<file path="config.mk">
export PLATFORM = ihp-sg13g2
export DESIGN_NAME = control_unit
export DESIGN_NICKNAME = d
export VERILOG_FILES = /design/src/rtl/control_unit_pkg.sv /design/src/rtl/control_unit_reg_file.sv /design/src/rtl/control_unit.sv
export SDC_FILE = /design/constraint.sdc
export NUM_CORES = 1
export LEC_CHECK = 0
export ABC_AREA = 1
export CAP_MARGIN = 20
export CORE_UTILIZATION = 56
export DETAILED_ROUTE_END_ITERATION = 12
export DONT_BUFFER_PORTS = 1
export GPL_TIMING_DRIVEN = 1
export PLACE_DENSITY = 0.88
export SLEW_MARGIN = 20
export SYNTH_ARGS = -nofsm -noshare
export SYNTH_HDL_FRONTEND = slang
export SYNTH_SLANG_ARGS = --single-unit
</file>
<file path="constraint.sdc">
create_clock -name clk -period 1.5 [get_ports clk]
set_clock_uncertainty 0.15 [all_clocks]
set_input_delay 0.225 -clock clk [delete_from_list [all_inputs] [get_ports clk]]
set_output_delay 0.225 -clock clk [all_outputs]
set_load 0.05 [all_outputs]
</file>
<file path="src/rtl/control_unit_pkg.sv">
// control_unit_pkg: opcodes, ALU op codes, FSM state encoding and instruction layout for the 8-bit control unit
package control_unit_pkg;
    localparam logic [2:0] OP_ADD  = 3'b000;
    localparam logic [2:0] OP_SUB  = 3'b001;
    localparam logic [2:0] OP_AND  = 3'b010;
    localparam logic [2:0] OP_OR   = 3'b011;
    localparam logic [2:0] OP_MOV  = 3'b100;
    localparam logic [2:0] OP_LDI  = 3'b101;
    localparam logic [2:0] OP_BEQ  = 3'b110;
    localparam logic [2:0] OP_HALT = 3'b111;

    // ALU codes for add/sub/and/or coincide with the opcodes, so ALU ops pass ir.op straight through
    localparam logic [2:0] ALU_ADD  = 3'b000;
    localparam logic [2:0] ALU_SUB  = 3'b001;
    localparam logic [2:0] ALU_AND  = 3'b010;
    localparam logic [2:0] ALU_OR   = 3'b011;
    localparam logic [2:0] ALU_PASS = 3'b100;

    localparam logic [2:0] S_FETCH     = 3'd0;
    localparam logic [2:0] S_DECODE    = 3'd1;
    localparam logic [2:0] S_FETCH_IMM = 3'd2;
    localparam logic [2:0] S_IMM       = 3'd3;
    localparam logic [2:0] S_EXEC      = 3'd4;
    localparam logic [2:0] S_HALT      = 3'd5;

    // instruction bits [7:1]; bit 0 is ignored and never stored
    typedef struct packed {
        logic [2:0] op;
        logic [1:0] rd;
        logic [1:0] rs;
    } instr_t;
endpackage

</file>
<file path="src/rtl/control_unit_reg_file.sv">
// control_unit_reg_file: 4x8 register file, two combinational read ports, one synchronous write port
//   clk, rst_n (async active-low clear), wr_en/wr_addr/wr_data write port,
//   rd_addr_a/rd_data_a and rd_addr_b/rd_data_b read ports
module control_unit_reg_file (
    input  logic       clk,
    input  logic       rst_n,
    input  logic       wr_en,
    input  logic [1:0] wr_addr,
    input  logic [7:0] wr_data,
    input  logic [1:0] rd_addr_a,
    output logic [7:0] rd_data_a,
    input  logic [1:0] rd_addr_b,
    output logic [7:0] rd_data_b
);
    logic [7:0] regs [4];
    always_ff @(posedge clk or negedge rst_n)
        if (!rst_n) for (int i = 0; i < 4; i++) regs[i] <= '0;
        else if (wr_en) regs[wr_addr] <= wr_data;
    assign rd_data_a = regs[rd_addr_a];
    assign rd_data_b = regs[rd_addr_b];
endmodule

</file>
<file path="src/rtl/control_unit.sv">
// control_unit: multicycle FSM fetching 8-bit instructions, driving the ALU and writing back the register file
//   clk, rst_n (async active-low), enable (hold everything when low)
//   imem_addr/imem_data: synchronous-read instruction memory
//   alu_a/alu_b/alu_op out, alu_result/alu_zero/alu_eq in
//   reg_wr_en/reg_wr_addr/reg_wr_data: write-back strobe, zero_flag, halted
module control_unit import control_unit_pkg::*; #(
    parameter logic [7:0] RESET_PC = 8'h00
) (
    input  logic       clk,
    input  logic       rst_n,
    input  logic       enable,
    output logic [7:0] imem_addr,
    input  logic [7:0] imem_data,
    output logic [7:0] alu_a,
    output logic [7:0] alu_b,
    output logic [2:0] alu_op,
    input  logic [7:0] alu_result,
    input  logic       alu_zero,
    input  logic       alu_eq,
    output logic       reg_wr_en,
    output logic [1:0] reg_wr_addr,
    output logic [7:0] reg_wr_data,
    output logic       zero_flag,
    output logic       halted
);
    logic [2:0] state;
    logic [7:0] pc, imm, ra, rb;
    instr_t     ir, fetched;
    logic       is_beq, is_ldi, is_mov, in_exec;
    logic       imem_lsb_unused;

    assign fetched         = imem_data[7:1];
    assign imem_lsb_unused = imem_data[0];
    assign is_beq          = ir.op == OP_BEQ;
    assign is_ldi          = ir.op == OP_LDI;
    assign is_mov          = ir.op == OP_MOV;
    assign in_exec         = state == S_EXEC;

    control_unit_reg_file u_rf (
        .clk       (clk),
        .rst_n     (rst_n),
        .wr_en     (reg_wr_en),
        .wr_addr   (reg_wr_addr),
        .wr_data   (reg_wr_data),
        .rd_addr_a (ir.rd),
        .rd_data_a (ra),
        .rd_addr_b (ir.rs),
        .rd_data_b (rb)
    );

    always_ff @(posedge clk or negedge rst_n)
        if (!rst_n) begin
            state     <= S_FETCH;
            pc        <= RESET_PC;
            ir        <= '0;
            imm       <= '0;
            zero_flag <= 1'b0;
        end else if (enable) begin
            case (state)
                S_FETCH: state <= S_DECODE;
                S_DECODE: begin
                    ir    <= fetched;
                    pc    <= pc + 8'd1;
                    state <= fetched.op == OP_HALT ? S_HALT :
                             (fetched.op == OP_LDI || fetched.op == OP_BEQ) ? S_FETCH_IMM : S_EXEC;
                end
                S_FETCH_IMM: state <= S_IMM;
                S_IMM: begin
                    imm   <= imem_data;
                    pc    <= pc + 8'd1;
                    state <= is_ldi ? S_FETCH : S_EXEC;
                end
                S_EXEC: begin
                    if (!is_beq) zero_flag <= alu_zero;
                    else if (alu_eq) pc <= pc + imm;
                    state <= S_FETCH;
                end
                default: state <= state;
            endcase
        end

    assign imem_addr   = pc;
    assign halted      = state == S_HALT;
    assign alu_a       = (in_exec && is_mov) ? rb : ra;
    assign alu_b       = rb;
    assign alu_op      = !in_exec ? ALU_PASS : is_beq ? ALU_SUB : is_mov ? ALU_PASS : ir.op;
    assign reg_wr_en   = enable && ((in_exec && !is_beq) || (state == S_IMM && is_ldi));
    assign reg_wr_addr = ir.rd;
    assign reg_wr_data = in_exec ? alu_result : imem_data;
endmodule

</file>
==> results.yml, run 1 <==
clock_network:
  insertion_delay_ns: 0.34
  clockBufferDepth: 2
  clk_pin_slew_ns: 0.04
  numCtsBuffers: 17
  cts_tree: "done"
  cts_root_buf: "buf_4"
  htreeDepth: 4
  cts.sinks: 59
logic_synthesis:
  synthesis.area_sq_um: 6080
  ys_types: 26
  synth_seq_cells: 59
  synth_comb_area_leader: "simple AND/OR/NAND/NOR gates"
  syn-num-nets: 462
  synth_warnings: 1
  synth-simple-area-share_pct: 24.6
  synth.avg_cell_area_sq_um: 13.8
  syn-instance-count: 441
  synth_compound_area_share_pct: 16.9
  synth_xor_area_share_pct: 1.91
  ys_seq_area_share_pct: 47.5
  synth_ff_type: "dfrbpq_1"
  synth_mux_area_share_pct: 0.298
final_layout:
  final_util_pct: 86.1
  diodes: 0
  fin_cells: 613
  nNetsFinal: 621
  area_growth_pct: 49.7
  drive_gt1_share_pct: 32.3
global_routing:
  first_global_vias: 3971
  grt_usage_pct: 13.5
  antenna_found_initial: 0
  grt_pass1_wl_mm: 28.6
  grt_overflow_total: 0
  grt_max_degree: 60
hold_path:
  hold_path_class: "input port to flip-flop"
  whs_endpoint: "u_rf.regs[27]"
  hp-start: "alu_result[3]"
  holdPathStages: 5
detailed_routing:
  wl_mm: 22.3
  drtAntennaViolNets: 0
  viasPerCell: 7.27
  firstDrtPassIters: 4
  wl_per_cell_um: 36.4
  vias: 4459
  remaining_drc_errors: 0
  drtIter0Drc: 692
die:
  core_area_sq_um: 10600
  io-pin-count: 61
  fp-row-count: 27
  dieArea_sq_um: 19400
  taps: 0
  initial_core_util_pct: 57.5
  die_h_um: 139
  die_w_um: 139
timing:
  setup_viol_count_final: 70
  hold_ws_ns: 0.0432
  timing.final.max_slew_violations: 0
  finalHoldViolations: 0
  finalCritPeriodShare_pct: 121
  rsz0062_at_grt: "yes"
  tns_ns: -10.75
  layout_min_cycle_time_ns: 1.81
  relSlewSlack_pct: 87.7
  drv_fanout: 2
  setup_ws_ns: -0.311
  tightest_slew_ns: 0.309
  max_freq_ghz: 0.552
setup_path:
  critPathKind: "flip-flop to output port"
  worstPathRequired_ns: 1.12
  path_max_fanout: 4
  critPathCaptureType: "output port"
  arrival_ns: 1.44
  rrSetupSlack_ns: -0.29
  reg2reg_depth: 16
  cp-start-kind: "flip-flop"
  r2r_start: "state[0]"
  crit_path_start: "reg_wr_addr[1]"
  r2r-end: "imem_addr[2]"
placement:
  gp_congestion: 0.485
  numPlacedInstances: 501
  portBuffers: 0
  dp_hpwl_mm: 9.94
run_status:
  violations: "max-fanout violations, negative setup slack"
  status: "finished, violations left"
pwr:
  p_leak_nw: 209
  peakVddDrop_mv: 13.3
  p_per_area_nw_per_um2: 1230
flow_run:
  maxCapViolCount: 0
==> metrics by stage <==
stage	total power, mW	worst slack (ns)	area, sq um
after CTS	9.60	-0.203	8240
final	11.2	-0.311	9110
after floorplan	6.09	-0.296	6200
after global routing	11.5	-0.416	9110
after detailed placement	7.47	-0.108	6770
after global placement	7.29	0.0188	6770
==> power by group <==
group          switching, mW  internal [mW]  total, mW
Combinational           3.59           2.56       6.15
Clock                  0.585          0.890       1.48
Sequential             0.450           3.08       3.53
Total                   4.63           6.53       11.2
==> registers in the layout, indices dropped and copies added, names as in the netlist <==
signal       count
reg_wr_addr      2
ir               5
zero_flag        1
u_rf.regs       32
imm              8
imem_addr        8
state            3
==> logic make-up after synthesis <==
logic type	count (synthesis)
DFF	59
buffers and inverters	76
xor gates and xnor gates	8
AOI/OAI and AO/OA	111
muxes	1
and+or+nand+nor	186
==> metal layers <==
layer	routed length, um	vias to the layer above	track usage (%)
Metal1	-	1817	-
Metal2	9570	2085	34.6
Metal3	8590	535	18.8
Metal4	4040	22	3.14
Metal5	96	-	0
==> critical path, stage by stage, from the launching register on <==
cell	delay, ns
dfrbpq_1	0.22
inv_1	0.09
nand2_1	0.10
buf_1	0.15
nor2_1	0.17
nor4_2	0.09
o21ai_1	0.15
buf_8	0.13
==> cell type report <==
class	instances	area, sq um
clock buffers	27	464
clock inverters	5	27.2
fillers	284	1480
inverters	57	339
multi-input cells	306	2980
flip-flops and latches	59	2900
repair buffers	159	2390
==> layout by cell type (no fill, tap or decap), types with 2 or more instances in the layout <==
cell           instances
nand2_1               39
a22oi_1               11
dlygate4sd3_1         12
nor4_1                 4
buf_2                 17
nand2_2               63
a21oi_1               22
nor2_1                44
inv_1                 54
xnor2_1                7
nor2b_2                5
buf_4                  7
nand2b_1               2
a21oi_2               10
buf_8                 62
inv_2                  4
buf_1                 80
o21ai_1               68
nor2_2                 5
dfrbpq_1              55
nor4_2                 6
and2_2                 3
nand3_1                9
nor3_1                 2
inv_4                  4
dfrbpq_2               4
nor2b_1                3
buf_16                 8
==> timing repair <==
action	CTS	global route
setup endpoints to repair	49	75
cloned	0	0
setup buffers	44	23
hold buffers	11	2
hold endpoints to repair	78	59
gates resized for setup	89	98
pin swaps	11	12
==> cells in the mapped netlist (3+ instances only) <==
cell      instances  area [sq um]
dfrbpq_1         59          2890
nor2_2            3          32.7
xnor2_1           7           102
a21oi_1          32           290
nand2_2           7          76.2
nand3_1           9          81.6
buf_2             3          27.2
nor2b_1           6          54.4
buf_8             4          94.3
nand2_1          95           689
nor2_1           46           334
and2_1            3          27.2
nor4_1            8          87.1
buf_1            12          87.1
inv_1            54           294
a22oi_1          11           119
o21ai_1          68           617
==> worst max path at each step <==
stage / end / slack (ns) / cells past startpoint
2_1_floorplan: u_rf.regs[5] / -0.30 / 10
3_3_place_gp: alu_a[3] / 0.02 / 9
3_5_place_dp: imem_addr[7] / -0.11 / 18
4_1_cts: alu_a[6] / -0.20 / 10
5_1_grt: alu_a[7] / -0.42 / 10
6_report: alu_a[6] / -0.31 / 7
(Power assumes the default switching activity.)
==> run 2, diff against run 1 <==
RECOVER_POWER = 50   (was unset)
==> results.yml, run 2 (synthesis gave the netlist of run 1 again) <==
setup_path:
  r2r-end: "imem_addr[2]"
  crit_path_start: "state[0]"
  cp-start-kind: "flip-flop"
  r2r_start: "state[0]"
  reg2reg_depth: 16
  critPathCaptureType: "flip-flop"
  worstPathRequired_ns: 1.57
  path_max_fanout: 5
  arrival_ns: 1.88
  rrSetupSlack_ns: -0.30
  critPathCapture: "imem_addr[2]"
  critPathKind: "flip-flop to flip-flop"
clock_network:
  insertion_delay_ns: 0.34
  clockBufferDepth: 2
  cts_root_buf: "buf_4"
  clk_pin_slew_ns: 0.04
  cts.sinks: 59
  numCtsBuffers: 17
  htreeDepth: 4
  cts_tree: "done"
final_layout:
  diodes: 0
  area_growth_pct: 49.1
  final_common_cell: "buf_1"
  final_cell_mix: "80 x buf_1, 68 x o21ai_1, 63 x nand2_2"
  fin_cells: 613
  fillCellCount: 287
  largest_register_ffs: 32
  nNetsFinal: 621
  top_register: "u_rf.regs"
  drive_gt1_share_pct: 32.3
die:
  fp-row-count: 27
  taps: 0
  die_h_um: 139
  core_area_sq_um: 10600
  initial_core_util_pct: 57.5
  die_w_um: 139
  dieArea_sq_um: 19400
  io-pin-count: 61
run_status:
  violations: "max-fanout violations, negative setup slack"
  status: "finished, violations left"
global_routing:
  first_global_vias: 3971
  grt_pass1_wl_mm: 28.6
  grt_max_degree: 60
  grt_overflow_total: 0
  antenna_found_initial: 0
  grt_usage_pct: 13.5
timing:
  hold_ws_ns: 0.0434
  rsz0062_at_grt: "yes"
  relSlewSlack_pct: 65.0
  layout_min_cycle_time_ns: 1.80
  setup_ws_ns: -0.304
  timing.final.max_slew_violations: 0
  drv_fanout: 2
  max_freq_ghz: 0.554
  finalCritPeriodShare_pct: 120
  finalHoldViolations: 0
  tightest_slew_ns: 0.879
  setup_viol_count_final: 70
placement:
  gp_congestion: 0.485
  numPlacedInstances: 501
  dp_hpwl_mm: 9.94
  preCtsSetupSlack_ns: -0.108
  portBuffers: 0
detailed_routing:
  viasPerCell: 7.36
  drtAntennaViolNets: 0
  wl_metal4_mm: 4.05
  topRoutingLayerUsed: "Metal5"
  wl_per_cell_um: 36.4
  metal2Wirelength_mm: 9.53
  route.metal3.wl_mm: 8.67
  firstDrtPassIters: 5
  wl_mm: 22.3
  vias: 4509
  drtIter0Drc: 750
  remaining_drc_errors: 0
hold_path:
  hold_path_class: "input port to flip-flop"
flow_run:
  maxCapViolCount: 0
pwr:
  p_leak_nw: 210
  p_per_area_nw_per_um2: 1230
  peakVddDrop_mv: 13.2
run 2: cell types whose count changed in the layout (fill, tap and decap cells not counted):
cell and change:
buf_16 -1, buf_2 +1
run 2: layer usage:
layer	up-vias	GRT usage, %
Metal5	-	0
Metal3	548	18.8
Metal4	22	3.14
Metal2	2121	34.6
Metal1	1818	-
run 2: layout make-up:
| class | count | area [sq um] | area share, % |
|---|---|---|---|
| timing repair buffer | 159 | 2360 | 26.0 |
| multi-input combinational | 306 | 2980 | 32.9 |
| clock inverter | 5 | 27.2 | 0.300 |
| inverter | 57 | 339 | 3.74 |
| sequential | 59 | 2900 | 31.9 |
| clock buffer | 27 | 464 | 5.12 |
run 2: worst min-delay path by stage:
stage,start,end,cells after the start
floorplan,imm[0],imm[0],2
global placement,imm[0],imm[0],2
detailed placement,imm[0],imm[0],2
CTS,rst_n,u_rf.regs[10],0
global route,alu_result[3],u_rf.regs[27],5
finish,alu_result[3],u_rf.regs[27],5
run 2: report_power, final:
part	internal [mW]	switching [mW]	total [mW]
registers	3.08	0.448	3.53
clock network	0.890	0.582	1.47
logic	2.56	3.60	6.16
run 2: timing repair:
item / CTS / global route
resized for setup: 89 / 98
setup buffers: 44 / 23
endpoints found under the hold margin: 78 / 59
pin swaps: 11 / 12
endpoints found under the setup margin: 49 / 75
hold buffers: 11 / 2
run 2: critical path: stages (launching register included):
cell      delay, ns
dfrbpq_2       0.21
buf_8          0.08
nand2_2        0.08
nand2_2        0.06
nand2_2        0.07
o21ai_1        0.17
buf_1          0.11
buf_1          0.07
buf_1          0.08
buf_1          0.08
buf_1          0.07
buf_1          0.06
buf_1          0.06
buf_1          0.07
buf_2          0.08
xnor2_1        0.09
a21oi_1        0.08
run 2: stage by stage:
step | setup TNS, ns | instance area, sq um | utilization, % | power (mW)
after global placement | 0 | 6770 | 64.0 | 7.29
after CTS | -3.79 | 8240 | 77.9 | 9.60
after global routing | -17.42 | 9070 | 85.7 | 11.5
after floorplan | -7.83 | 6200 | - | 6.09
final | -10.63 | 9070 | 85.7 | 11.2
after detailed placement | -0.559 | 6770 | 64.0 | 7.47
==> run 3, diff against run 2 <==
CORE_UTILIZATION = 57   (was 56)
PLACE_DENSITY = 0.89   (was 0.88)
SYNTH_HIERARCHICAL = 1   (was unset)
==> results.yml, run 3 <==
clock_network:
  numCtsBuffers: 17
  cts_root_buf: "buf_4"
  clockBufferDepth: 2
  cts.sinks: 59
  clk_pin_slew_ns: 0.03
  htreeDepth: 4
  cts_tree: "done"
  insertion_delay_ns: 0.33
pwr:
  p_leak_nw: 239
  total_power_mw: 9.79
  peakVddDrop_mv: 13.9
  p_per_area_nw_per_um2: 1100
final_layout:
  final_util_pct: 77.6
  drive_gt1_share_pct: 20.8
  fin_cells: 669
  nNetsFinal: 677
  diodes: 0
  top_register: "u_rf/regs"
  finalInstanceArea_sq_um: 8870
  final_cell_mix: "182 x nand2_1, 82 x buf_1, 55 x dfrbpq_1"
  area_growth_pct: 32.3
  final_common_cell: "nand2_1"
  largest_register_ffs: 32
setup_path:
  critPathCaptureType: "output port"
  crit_path_start: "state[0]"
  worst_path_most_repeated_cell: "buf_8"
  worstPathRequired_ns: 1.12
  cp-start-kind: "flip-flop"
  crit_path_top_delay_cell: "dfrbpq_2"
  critPathKind: "flip-flop to output port"
  critPathMaxStageDelay_ns: 0.19
  r2r_start: "state[0]"
  path_max_fanout: 6
  arrival_ns: 1.40
  crit_chain: "nor2_2 > inv_2 > nor2_2 > buf_8 > buf_1 > buf_8 > nand2_2 > o21ai_1 > buf_2 > buf_8"
timing:
  relSlewSlack_pct: 66.1
  hold_ws_ns: 0.105
  setup_ws_ns: -0.272
  finalHoldViolations: 0
  timing.final.max_slew_violations: 0
  tightest_slew_ns: 0.850
  setup_viol_count_final: 59
  finalCritPeriodShare_pct: 118
  rsz0062_at_grt: "yes"
  layout_min_cycle_time_ns: 1.77
  tns_ns: -7.65
  drv_fanout: 2
  max_freq_ghz: 0.564
logic_synthesis:
  synth_seq_cells: 59
  ys_types: 24
  yosysTopAreaCellShare_pct: 43.1
  syn-num-nets: 536
  ys_seq_area_share_pct: 43.1
  synth_warnings: 4
  synth_top_area_cell: "dfrbpq_1"
  synth_most_common_cell: "nand2_1"
  syn-instance-count: 515
  synthesis.area_sq_um: 6700
  ys_top_cells_by_count: "195 x nand2_1, 63 x nor2_1, 59 x dfrbpq_1, 30 x inv_1, 29 x nand3_1"
  synth.avg_cell_area_sq_um: 13.0
  synth_ff_type: "dfrbpq_1"
  synthTopCellsByArea: "dfrbpq_1 43%, nand2_1 21%, nor2_1 6.8%"
hold_path:
  hp-start: "alu_eq"
  hold_path_class: "input port to flip-flop"
run_status:
  violations: "max-fanout violations, negative setup slack"
  status: "finished, violations left"
placement:
  portBuffers: 0
  gp_congestion: 0.505
  dp_hpwl_mm: 11.7
  numPlacedInstances: 592
  dpl_cell_area_sq_um: 7450
  preCtsSetupSlack_ns: -0.115
global_routing:
  grt_overflow_total: 0
  first_global_vias: 3739
  grt_usage_pct: 11.1
  grt_busiest_layer: "Metal2"
  use_metal4_pct: 0.772
  metal2_usage_pct: 30.7
  use_metal3_pct: 15.0
  grt_max_degree: 60
  grt_pass1_wl_mm: 25.1
  antenna_found_initial: 0
detailed_routing:
  drtIter0Drc: 482
  wl_metal4_mm: 1.70
  drtAntennaViolNets: 0
  remaining_drc_errors: 0
  wl_per_cell_um: 25.8
  vias: 4166
  wl_mm: 17.3
  route.metal3.wl_mm: 6.57
  viasPerCell: 6.23
  metal2Wirelength_mm: 9.00
  firstDrtPassIters: 5
die:
  fp-row-count: 28
  die_h_um: 143
  taps: 0
  io-pin-count: 61
  core_area_sq_um: 11400
  die_w_um: 143
  dieArea_sq_um: 20600
  initial_core_util_pct: 58.6
flow_run:
  maxCapViolCount: 0
run 3: cell types whose count changed in the layout (fill, tap and decap cells not counted), sizes merged, moves of 14 or more:
cell	previous run	this run
nand2	102	206
inv	62	42
a21oi	32	16
nor2b	8	22
o21ai	68	28
nand3	9	29
nor2	49	66
run 3: what timing repair did:
action	4_1_cts	5_1_grt
hold buffers	11	2
endpoints found under the hold margin	77	59
gates resized for setup	39	59
setup endpoints to repair	60	71
pin swaps	6	9
setup buffers	19	13
run 3: logic make-up after synthesis:
| family | share of synthesized area (%) |
|---|---|
| simple gates | 38.3 |
| xor+xnor | 1.73 |
| buf+inv | 7.96 |
| flops | 43.1 |
| compound gates | 6.44 |
| mux | 2.44 |
run 3: critical path, delay by kind of cell, from the launching register on:
kind	cells	cell delay, ns
buffers and inverters	6	0.55
and+or+nand+nor	3	0.24
DFF	1	0.19
AOI/OAI and AO/OA	1	0.08
run 3: final timing paths:
path | slack, ns | depth (start not counted) | endpoint
setup / recovery | -0.27 | 10 | reg_wr_data[6]
max in group asynchronous | 0.11 | 2 | u_rf/regs[10]
hold / removal | 0.10 | 5 | imem_addr[2]
hold reg to reg | 0.14 | 2 | u_rf/regs[26]
min in group asynchronous | 1.04 | 2 | imem_addr[3]
setup reg to reg | -0.15 | 14 | u_rf/regs[7]
run 3: layout make-up:
type / count / area, sq um
clock buffers: 27 / 464
clock inverters: 5 / 27.2
fillers: 462 / 2570
inverters: 37 / 234
multi-input cells: 394 / 3390
flip-flops and latches: 59 / 2900
repair buffers: 147 / 1850
run 3: power breakdown:
part | total, mW | switching (mW) | internal (mW)
registers | 3.39 | 0.382 | 3.01
clock network | 1.38 | 0.494 | 0.887
logic | 5.02 | 2.91 | 2.11
run 3: metal layers:
layer / share of wire, % / vias to the layer above
Metal5: 0.064 / -
Metal4: 9.8 / 7
Metal3: 38 / 283
Metal2: 52 / 1921
Metal1: - / 1955
